==> src/rtl/demux_input.sv <==
`default_nettype none
// ============================================================================
// demux_input : registers the input video stream, locks on the first vsync
// rise and routes each frame to the scaler or bypass path with pixel/line counts.
// Revision 1.0
// ============================================================================
module demux_input #(
    parameter int DATA_WIDTH = 8,
    parameter int CNT_WIDTH  = 12
) (
    input  logic                  I_CLK,
    input  logic                  I_RST,
    input  logic                  i_mirror_mode,
    input  logic                  i_blur_mode,
    input  logic                  i_vsync,
    input  logic                  i_hsync,
    input  logic                  i_den,
    input  logic [DATA_WIDTH-1:0] i_data,
    output logic                  o_mirror_mode_cap,
    output logic                  o_blur_mode_cap,
    output logic                  o_vsync_bypass,
    output logic                  o_hsync_bypass,
    output logic                  o_den_bypass,
    output logic [DATA_WIDTH-1:0] o_data_bypass,
    output logic                  o_vsync_scaler,
    output logic                  o_hsync_scaler,
    output logic                  o_den_scaler,
    output logic [DATA_WIDTH-1:0] o_data_scaler,
    output logic                  o_frame_start,
    output logic [CNT_WIDTH-1:0]  o_pix_cnt,
    output logic [CNT_WIDTH-1:0]  o_line_cnt
);

    localparam logic [0:0] ST_SEARCH = 1'b0;
    localparam logic [0:0] ST_LOCKED = 1'b1;

    localparam logic [CNT_WIDTH-1:0] CNT_ZERO = '0;
    localparam logic [CNT_WIDTH-1:0] CNT_MAX  = '1;
    localparam logic [CNT_WIDTH-1:0] CNT_ONE  = {{(CNT_WIDTH-1){1'b0}}, 1'b1};

    // Stage 1: input registers plus one-cycle history for edge detection
    logic                  vsync_q, vsync_dly_q;
    logic                  hsync_q, hsync_dly_q;
    logic                  den_q, den_dly_q;
    logic [DATA_WIDTH-1:0] data_q;
    logic                  mirror_q, blur_q;

    // Stage 2: output registers
    logic [0:0]            state_q, state_d;
    logic                  mirror_cap_q, mirror_cap_d;
    logic                  blur_cap_q, blur_cap_d;
    logic                  vsync_byp_q, vsync_byp_d;
    logic                  hsync_byp_q, hsync_byp_d;
    logic                  den_byp_q, den_byp_d;
    logic [DATA_WIDTH-1:0] data_byp_q, data_byp_d;
    logic                  vsync_scl_q, vsync_scl_d;
    logic                  hsync_scl_q, hsync_scl_d;
    logic                  den_scl_q, den_scl_d;
    logic [DATA_WIDTH-1:0] data_scl_q, data_scl_d;
    logic                  frame_start_q, frame_start_d;
    logic [CNT_WIDTH-1:0]  pix_cnt_q, pix_cnt_d;
    logic [CNT_WIDTH-1:0]  line_cnt_q, line_cnt_d;

    logic w_fs, w_hs_rise, w_den_fall, w_active, w_scaler_sel, w_den_out;

    always_ff @(posedge I_CLK or posedge I_RST) begin
        if (I_RST) begin
            vsync_q     <= 1'b0;
            vsync_dly_q <= 1'b0;
            hsync_q     <= 1'b0;
            hsync_dly_q <= 1'b0;
            den_q       <= 1'b0;
            den_dly_q   <= 1'b0;
            data_q      <= '0;
            mirror_q    <= 1'b0;
            blur_q      <= 1'b0;
        end else begin
            vsync_q     <= i_vsync;
            vsync_dly_q <= vsync_q;
            hsync_q     <= i_hsync;
            hsync_dly_q <= hsync_q;
            den_q       <= i_den;
            den_dly_q   <= den_q;
            data_q      <= i_data;
            mirror_q    <= i_mirror_mode;
            blur_q      <= i_blur_mode;
        end
    end

    assign w_fs       = vsync_q & ~vsync_dly_q;
    assign w_hs_rise  = hsync_q & ~hsync_dly_q;
    assign w_den_fall = den_dly_q & ~den_q;
    // The first frame start is processed as if already locked
    assign w_active   = (state_q == ST_LOCKED) | w_fs;
    assign w_den_out  = den_byp_q | den_scl_q;

    always_comb begin
        state_d       = state_q;
        mirror_cap_d  = mirror_cap_q;
        blur_cap_d    = blur_cap_q;
        vsync_byp_d   = 1'b0;
        hsync_byp_d   = 1'b0;
        den_byp_d     = 1'b0;
        data_byp_d    = '0;
        vsync_scl_d   = 1'b0;
        hsync_scl_d   = 1'b0;
        den_scl_d     = 1'b0;
        data_scl_d    = '0;
        frame_start_d = 1'b0;
        pix_cnt_d     = pix_cnt_q;
        line_cnt_d    = line_cnt_q;
        w_scaler_sel  = 1'b0;

        if (w_active) begin
            state_d       = ST_LOCKED;
            frame_start_d = w_fs;
            if (w_fs) begin
                mirror_cap_d = mirror_q;
                blur_cap_d   = blur_q;
            end

            // Live modes take effect on the frame-start cycle itself
            w_scaler_sel = w_fs ? (mirror_q | blur_q) : (mirror_cap_q | blur_cap_q);
            if (w_scaler_sel) begin
                vsync_scl_d = vsync_q;
                hsync_scl_d = hsync_q;
                den_scl_d   = den_q;
                data_scl_d  = data_q;
            end else begin
                vsync_byp_d = vsync_q;
                hsync_byp_d = hsync_q;
                den_byp_d   = den_q;
                data_byp_d  = data_q;
            end

            if (w_fs || w_hs_rise) begin
                pix_cnt_d = CNT_ZERO;
            end else if (w_den_out && (pix_cnt_q != CNT_MAX)) begin
                pix_cnt_d = pix_cnt_q + CNT_ONE;
            end

            if (w_fs) begin
                line_cnt_d = CNT_ZERO;
            end else if (w_den_fall && (line_cnt_q != CNT_MAX)) begin
                line_cnt_d = line_cnt_q + CNT_ONE;
            end
        end
    end

    always_ff @(posedge I_CLK or posedge I_RST) begin
        if (I_RST) begin
            state_q       <= ST_SEARCH;
            mirror_cap_q  <= 1'b0;
            blur_cap_q    <= 1'b0;
            vsync_byp_q   <= 1'b0;
            hsync_byp_q   <= 1'b0;
            den_byp_q     <= 1'b0;
            data_byp_q    <= '0;
            vsync_scl_q   <= 1'b0;
            hsync_scl_q   <= 1'b0;
            den_scl_q     <= 1'b0;
            data_scl_q    <= '0;
            frame_start_q <= 1'b0;
            pix_cnt_q     <= '0;
            line_cnt_q    <= '0;
        end else begin
            state_q       <= state_d;
            mirror_cap_q  <= mirror_cap_d;
            blur_cap_q    <= blur_cap_d;
            vsync_byp_q   <= vsync_byp_d;
            hsync_byp_q   <= hsync_byp_d;
            den_byp_q     <= den_byp_d;
            data_byp_q    <= data_byp_d;
            vsync_scl_q   <= vsync_scl_d;
            hsync_scl_q   <= hsync_scl_d;
            den_scl_q     <= den_scl_d;
            data_scl_q    <= data_scl_d;
            frame_start_q <= frame_start_d;
            pix_cnt_q     <= pix_cnt_d;
            line_cnt_q    <= line_cnt_d;
        end
    end

    assign o_mirror_mode_cap = mirror_cap_q;
    assign o_blur_mode_cap   = blur_cap_q;
    assign o_vsync_bypass    = vsync_byp_q;
    assign o_hsync_bypass    = hsync_byp_q;
    assign o_den_bypass      = den_byp_q;
    assign o_data_bypass     = data_byp_q;
    assign o_vsync_scaler    = vsync_scl_q;
    assign o_hsync_scaler    = hsync_scl_q;
    assign o_den_scaler      = den_scl_q;
    assign o_data_scaler     = data_scl_q;
    assign o_frame_start     = frame_start_q;
    assign o_pix_cnt         = pix_cnt_q;
    assign o_line_cnt        = line_cnt_q;

endmodule
`default_nettype wire

==> config.mk <==
export PLATFORM = ihp-sg13g2
export DESIGN_NAME = demux_input
export DESIGN_NICKNAME = d
export VERILOG_FILES = /design/src/rtl/demux_input.sv
export SDC_FILE = /design/constraint.sdc
export NUM_CORES = 1
export LEC_CHECK = 0
export BUFFER_PORTS_ARGS = -buffer_cell sg13g2_buf_2
export CAP_MARGIN = 20
export CORE_UTILIZATION = 57
export DETAILED_ROUTE_END_ITERATION = 7
export PLACE_DENSITY = 0.86
export SYNTH_ARGS = -nofsm -noshare
export SYNTH_HDL_FRONTEND = slang
export SYNTH_SLANG_ARGS = --single-unit
export TNS_END_PERCENT = 100
==> constraint.sdc <==
create_clock -name I_CLK -period 3.5 [get_ports I_CLK]
set_input_delay 0.7 -clock I_CLK [delete_from_list [all_inputs] [get_ports I_CLK]]
set_output_delay 0.7 -clock I_CLK [all_outputs]
set_load 0.05 [all_outputs]
==> impl_metrics.ini, run 1 <==
[floorplan]
ios = 64
taps = 0
initial_core_util_pct = 60.4
dieWidth_um = 127
die-area_mm2 = 0.0160
core_mm2 = 0.00793
die_height_um = 127
num_rows = 23

[logic_synthesis]
synthesis.nets = 241
synth_cells = 226
synth_compound_area_share_pct = 5.04
synth_top_area_share_pct = 67.6
yosys.area_share.simple_pct = 19.4
yosys.cell_types.count = 31
synth_comb_area_leader = simple AND/OR/NAND/NOR gates
avgSynthCellArea_um2 = 21.2
netlist_area_mm2 = 0.00479
yosysWarningCount = 1
synth_xor_xnor_area_share_pct = 2.12
synth-seq-area-share_pct = 67.6
synth_top_cell_by_area = dfrbpq_1
synthMuxAreaShare_pct = 2.65
synth_seq_cells = 66
synthTopCellsByArea = dfrbpq_1, nor2_1, mux2_1

[clocking]
cts_tree = built
cts_resized = 0
clk_latency_ps = 330
cts_root_buffer = buf_4
cts_buffer_depth = 2
hold_buffers = 0
cts-buffers-inserted = 17
postCtsSetupRepairBufs = 0
cts.sinks = 66
path_clk_slew_ps = 30
htree_levels = 4

[routing]
first_pass_iters = 4
dr.first_iter.drc_count = 70
wl_metal2_mm = 5.03
drc_errors = 0
metal4WireLength_um = 274
wl_mm = 8.43
drtAntennaViolNets = 0
vias_per_cell = 5.90
vias = 1934
wl_metal3_mm = 3.13
wire_per_inst_um = 25.7

[worst_setup_path]
critical_path.cell_chain = buf_2, inv_1, buf_1, buf_1, buf_1, buf_1
crit_top_cell = buf_1
worst_path_max_delay_cell = buf_1
crit_type = input port to asynchronous set/reset pin
crit_family = buffers and inverters
cp.required_ps = 3650
critPathMaxStageDelay_ps = 240
endpoint_kind = asynchronous set/reset pin
path_max_fanout = 8
critPathLaunchType = input port
critPathBufInv = 6
crit_arrival_ps = 1650

[power]
p_per_area_mw_per_mm2 = 308
power_uw = 1810
ir_worst_vdd_uv = 2360
power.static_leakage_uw = 0.173

[final_layout]
nets = 331
layout.core_utilization_pct = 74.0
area_growth_syn_to_layout_pct = 22.6
fin_cells = 328
antennaDiodeCount = 0
layout-drive-gt1-share_pct = 26.8

[grt]
globalRouteTotalUtil_pct = 7.76
grt_busiest_layer = Metal2
grt_max_degree = 17
grt_pass1_vias = 1912
grt_pass1_wl_mm = 13.2
grt_overflow = 0
grt_use_metal2_pct = 22.3
grt_use_metal4_pct = 0.119
antenna_found_initial = 0
grt_use_metal3_pct = 10.2

[sta]
skew_ps = 5.15
fmax_ghz = 0.667
tightest_slew_ps = 330
hold_viol = 0
slew_violations = 0
slew_headroom_pct = 86.9
setup_violations = 0
drv_fanout = 1
rsz0062_at_grt = no
finalCriticalPeriod_ps = 1500
min_period_over_period_pct = 42.9
setup_tns_ps = 0

[worst_hold_path]
hold_class = flip-flop to flip-flop

[placed_design]
dp_hpwl_mm = 6.26
gp_congestion = 0.476
post-place-cells = 297
portBuffers = 63

[run_status]
violations = fanout limit
status = finished with violations

[job]
maxCapViolCount = 0
==> power breakdown <==
group	internal, µW	switching, µW
Sequential	1070	15.9
Combinational	44.8	114
Clock	356	212
==> cells by family after synthesis <==
group                  after synthesis
flip-flops                          66
AND/OR/NAND/NOR                    104
buffers and inverters               19
multiplexers                         7
AO/OA/AOI/OAI                       23
XOR/XNOR                             7
==> sequential cells by signal, summed over array words and instances, names as in the netlist, 8 cells and up <==
register	flops
data_q	8
o_data_bypass	8
o_data_scaler	8
o_line_cnt	12
o_pix_cnt	12
==> final timing paths <==
path	endpoint	slack, ps	cells after the start	startpoint
max	o_pix_cnt[2]	2000	6	I_RST
min	vsync_dly_q	230	0	vsync_q
max reg2reg	o_pix_cnt[9]	2040	7	vsync_q
min reg2reg	vsync_dly_q	230	0	vsync_q
max in group I_CLK	o_pix_cnt[10]	2020	1	o_pix_cnt[10]
min in group asynchronous	data_q[6]	600	2	I_RST
==> metrics by stage <==
step	hold WS (ps)	area (µm²)	setup slack (ps)
after floorplan	208	4790	1440
after global placement	220	5400	1740
after detailed placement	229	5400	1670
after CTS	241	5870	2000
after global routing	251	5870	1920
final	233	5870	2000
==> per-layer routing <==
metal   vias up  part of all wire [%]
Metal1     1015                     -
Metal2      876                    60
Metal3       43                    37
Metal4        0                   3.2
Metal5        -                     0
==> area by class of cell <==
type	instances	area, µm²
clock buffers	17	392
inverters	12	83.5
repair buffers	78	680
multi-input cells	141	1400
fillers	328	2060
clock inverters	14	76.2
flip-flops and latches	66	3230
==> cell usage in the layout (no fill, tap or decap), drive strengths merged, types with 9 or more instances in the layout <==
cell	instances
nand2	14
nand3	9
buf	95
inv	26
nor3	12
nor2	33
a21oi	11
and2	10
dfrbpq	66
==> synth_stat cells <==
master and number:
dfrbpq_1 66, nor2_1 32, nand2_1 14, nor3_1 12, and2_1 10, inv_1 10, a21oi_1 9, nand3_1 9
mux2_1 7, o21ai_1 7, xnor2_1 7, nand4_1 6, buf_1 5, and3_1 4, nand3b_1 4, a21o_1 3
nor4_1 3, a21oi_2 2, a221oi_1 2, and4_1 2, nand2b_1 2, and3_2 1, and4_2 1, buf_2 1
buf_8 1, inv_4 1, inv_8 1, nor2_2 1, nor2b_1 1, or2_1 1, or2_2 1
Power figures use the tool's default switching activity.
==> run 2: changes to the inputs <==
--- a/config.mk
+++ b/config.mk
@@ -7,9 +7,9 @@
 export LEC_CHECK = 0
 export BUFFER_PORTS_ARGS = -buffer_cell sg13g2_buf_2
 export CAP_MARGIN = 20
-export CORE_UTILIZATION = 57
+export CORE_UTILIZATION = 53
 export DETAILED_ROUTE_END_ITERATION = 7
-export PLACE_DENSITY = 0.86
+export PLACE_DENSITY = 0.81
 export SYNTH_ARGS = -nofsm -noshare
 export SYNTH_HDL_FRONTEND = slang
 export SYNTH_SLANG_ARGS = --single-unit
==> constraint.sdc (replaced) <==
create_clock -name I_CLK -period 1.41 [get_ports I_CLK]
set_input_delay 0.282 -clock I_CLK [delete_from_list [all_inputs] [get_ports I_CLK]]
set_output_delay 0.282 -clock I_CLK [all_outputs]
set_load 0.05 [all_outputs]
==> run 2 against run 1 <==
Net effect:
- the run still ends with fanout limit unresolved
- clock-buffer cell count grew 1
- worst setup slack lost 1900 ps
- cell count increased by 1.5%
- die area increased by 5.4%
- largest cell class unchanged
==> impl_metrics.ini, run 2 (synthesis results as in run 1) <==
[run_status]
status = finished with violations
violations = fanout limit

[sta]
setup_violations = 0
drv_fanout = 1
setup_tns_ps = 0
fmax_ghz = 0.750
rsz0062_at_grt = no
tightest_slew_ps = 303
min_period_over_period_pct = 94.5
hold_viol = 0
slew_violations = 0
skew_ps = 4.47
slew_headroom_pct = 87.9
finalCriticalPeriod_ps = 1330

[worst_setup_path]
crit_arrival_ps = 1520
critPathMaxStageDelay_ps = 270
path_max_fanout = 8
endpoint_kind = flip-flop
cp.required_ps = 1600
r2r_cells = 5
reg2reg_to = o_pix_cnt[9]
r2r_slack_ps = 80
crit_type = flip-flop to flip-flop
critical_path.cell_chain = and3_2, and4_2, and4_1, nand4_1, a221oi_1
critPathLaunchType = flip-flop
worst_path_max_delay_cell = and4_1
reg2reg_from = o_pix_cnt[0]

[clocking]
path_clk_slew_ps = 30
htree_levels = 4
clk_latency_ps = 330
cts.sinks = 66
hold_buffers = 0
cts_resized = 0
cts-buffers-inserted = 17
cts_buffer_depth = 2
postCtsSetupRepairBufs = 0
cts_tree = built
cts_root_buffer = buf_4

[grt]
grt_overflow = 0
antenna_found_initial = 0
grt_pass1_wl_mm = 12.6
grt_pass1_vias = 1898
globalRouteTotalUtil_pct = 6.88
grt_max_degree = 17

[final_layout]
area_growth_syn_to_layout_pct = 23.8
final_common_cell = buf_2
layout.core_utilization_pct = 69.1
antennaDiodeCount = 0
nets = 335
layout_common_cells = buf_2, dfrbpq_1, nor2_1
fillers = 388
layout-drive-gt1-share_pct = 28.2
fin_cells = 333

[power]
power.static_leakage_uw = 0.207
p_per_area_mw_per_mm2 = 761
ir_worst_vdd_uv = 5740

[worst_hold_path]
hold_class = input port to flip-flop
hold_end = data_q[3]
min_from = i_data[3]
whs_path_depth = 1

[placed_design]
post-place-cells = 301
gp_congestion = 0.492
portBuffers = 63
dp_hpwl_mm = 5.97

[routing]
drtAntennaViolNets = 0
drc_errors = 0
wire_per_inst_um = 24.3
first_pass_iters = 4
vias = 1869
vias_per_cell = 5.61
wl_mm = 8.09
dr.first_iter.drc_count = 66

[job]
maxCapViolCount = 0

[floorplan]
taps = 0
die-area_mm2 = 0.0169
die_height_um = 130
initial_core_util_pct = 55.8
ios = 64
dieWidth_um = 130
num_rows = 24
core_mm2 = 0.00858
## run 2: routing by layer
layer,global-route usage [%],wire (µm),up-vias
Metal1,-,-,1026
Metal2,19.0,4710,830
Metal3,9.73,3280,13
Metal4,0,99,0
Metal5,0,0,-
## run 2: worst max path at each step
stage                       from          endpoint  slack, ps
floorplan           o_pix_cnt[0]      o_pix_cnt[9]         70
global placement    o_pix_cnt[0]      o_pix_cnt[9]        130
detailed placement  o_pix_cnt[0]      o_pix_cnt[9]        100
CTS                 o_pix_cnt[0]      o_pix_cnt[9]         90
global route             vsync_q  o_data_scaler[2]          7
finish              o_pix_cnt[0]      o_pix_cnt[9]         80
## run 2: power by group
group	internal, µW	switching, µW
clock	891	531
sequential	2650	38.8
combinational	115	282
## run 2: critical path: cells and delay by family (launching register included)
family	cells	cell delay, ps
AO/OA/AOI/OAI	1	160
AND/OR/NAND/NOR	4	820
flip-flops	1	210
## run 2: area by class of cell
class | count | area, µm² | share of cell area, %
clock inverters | 14 | 76.2 | 1.29
repair buffers | 82 | 728 | 12.3
multi-input cells | 141 | 1400 | 23.6
flip-flops and latches | 66 | 3240 | 54.6
inverters | 12 | 85.3 | 1.44
clock buffers | 18 | 399 | 6.73
## run 2: per-stage QoR
stage                     hold slack [ps]  area, µm²  worst slack [ps]  power [µW]
after floorplan                       208       4790              70.1        2970
after global placement                219       5450               133        3100
after detailed placement              226       5450               103        3110
after CTS                            27.9       5930              92.6        4540
after global routing                 6.19       5930              7.06        4650
final                                39.3       5930              77.4        4510
==> run 3: changes to the inputs <==
--- a/config.mk
+++ b/config.mk
@@ -5,10 +5,10 @@
 export SDC_FILE = /design/constraint.sdc
 export NUM_CORES = 1
 export LEC_CHECK = 0
-export BUFFER_PORTS_ARGS = -buffer_cell sg13g2_buf_2
 export CAP_MARGIN = 20
-export CORE_UTILIZATION = 53
+export CORE_UTILIZATION = 60
 export DETAILED_ROUTE_END_ITERATION = 7
+export DONT_BUFFER_PORTS = 1
 export PLACE_DENSITY = 0.81
 export SYNTH_ARGS = -nofsm -noshare
 export SYNTH_HDL_FRONTEND = slang
==> run 3 against run 2 <==
Net effect:
- the flow still finishes with violations (fanout limit)
- register-to-register slack better by 40 ps
- global-route usage up 0.62 points
- via count is 2.5% lower
- core utilization is 5.1 points higher
- combinational power shrank 37%
- non-clock buffer count is 25 lower
- worst hold slack improved by 79 ps
==> impl_metrics.ini, run 3 (synthesis results as in run 1) <==
[floorplan]
core_mm2 = 0.00772
die_height_um = 124
taps = 0
die-area_mm2 = 0.0155
ios = 64
dieWidth_um = 124
num_rows = 23
initial_core_util_pct = 62.0

[routing]
drc_errors = 0
vias_per_cell = 5.93
wl_mm = 7.75
dr.first_iter.drc_count = 99
vias = 1822
wire_per_inst_um = 25.3
drtAntennaViolNets = 0
first_pass_iters = 4

[final_layout]
layout-drive-gt1-share_pct = 10.4
layout_common_cells = dfrbpq_1, buf_1, nor2_1
layout.core_utilization_pct = 74.2
antennaDiodeCount = 0
final_common_cell = dfrbpq_1
nets = 310
area_growth_syn_to_layout_pct = 19.7

[sta]
finalCriticalPeriod_ps = 1290
skew_ps = 5.29
rsz0062_at_grt = no
setup_violations = 0
tightest_slew_ps = 301
hold_viol = 0
slew_violations = 0
slew_headroom_pct = 88.0
min_period_over_period_pct = 91.5
drv_fanout = 1
hold_ws_ps = 118
setup_tns_ps = 0
fmax_ghz = 0.775
setup_ws_ps = 120

[worst_setup_path]
path_max_fanout = 8
crit_arrival_ps = 1480
cp.required_ps = 1600
crit_type = flip-flop to flip-flop
critPathLaunchType = flip-flop
endpoint_kind = flip-flop

[clocking]
cts_resized = 0
cts.sinks = 66
cts_root_buffer = buf_4
cts_buffer_depth = 2
path_clk_slew_ps = 30
cts_tree = built
clk_latency_ps = 330
postCtsSetupRepairBufs = 0
htree_levels = 4
hold_buffers = 13
cts-buffers-inserted = 17

[worst_hold_path]
hold_class = input port to asynchronous set/reset pin

[grt]
grt_pass1_vias = 1836
grt_pass1_wl_mm = 12.3
globalRouteTotalUtil_pct = 7.50
grt_max_degree = 17
antenna_found_initial = 0
grt_overflow = 0

[run_status]
status = finished with violations
violations = fanout limit

[power]
p_int_uw = 3620
pwr-share-seq_pct = 62.8
swShare_pct = 18.7
ir_worst_vdd_uv = 4040
power.static_leakage_uw = 0.164
p_per_area_mw_per_mm2 = 776
power_frac_comb_pct = 5.6
clock_power_share_pct = 31.6
power.switching_uw = 830
power_uw = 4450

[placed_design]
portBuffers = 0
gp_congestion = 0.481
pre_cts_slack_ps = 144
dp_hpwl_mm = 5.68

[job]
maxCapViolCount = 0
[run 3: changes by cell type in the layout (fill, tap and decap cells not counted)]
cell | previous run | this run
buf_8 | 17 | 16
buf_1 | 18 | 41
buf_2 | 64 | 3
dlygate4sd3_1 | 0 | 13
[run 3: power groups by stage]
stage	combinational [µW]	clock [µW]	sequential (µW)
2_1_floorplan	109	0	2860
3_3_place_gp	224	0	2820
4_1_cts	251	1430	2790
5_1_grt	274	1540	2800
3_5_place_dp	228	0	2820
6_report	249	1410	2790
[run 3: per-layer routing]
metal	track usage, %	wire, µm
Metal3	10.8	3150
Metal4	0	92
Metal2	20.5	4510
Metal5	0	0
[run 3: worst max-delay path: stages, from the launching register on]
cell	delay, ps
dfrbpq_2	190
and3_2	160
and4_2	230
and4_1	260
nand4_1	140
a221oi_1	160
[run 3: final timing paths]
path / start / to / slack, ps / depth (start not counted)
setup / recovery: o_pix_cnt[2] / o_pix_cnt[9] / 120 / 5
hold / removal: I_RST / mirror_q / 120 / 1
setup reg to reg: o_pix_cnt[2] / o_pix_cnt[9] / 120 / 5
hold reg to reg: vsync_q / vsync_dly_q / 230 / 0
max in group asynchronous: I_RST / o_data_scaler[5] / 860 / 3
min in group I_CLK: vsync_q / vsync_dly_q / 230 / 0
[run 3: per-stage QoR]
| step | instance area, µm² | cells |
|---|---|---|
| 2_1_floorplan | 4790 | 226 |
| 3_3_place_gp | 5050 | 263 |
| 3_5_place_dp | 5050 | 263 |
| 4_1_cts | 5730 | 307 |
| 5_1_grt | 5730 | 307 |
| 6_report | 5730 | 307 |
[run 3: final cells by class]
cell class,count,area [µm²]
timing repair buffer,57,537
inverter,12,85.3
sequential,66,3240
clock buffer,17,392
fill,319,1990
multi-input combinational,141,1400
clock inverter,14,76.2
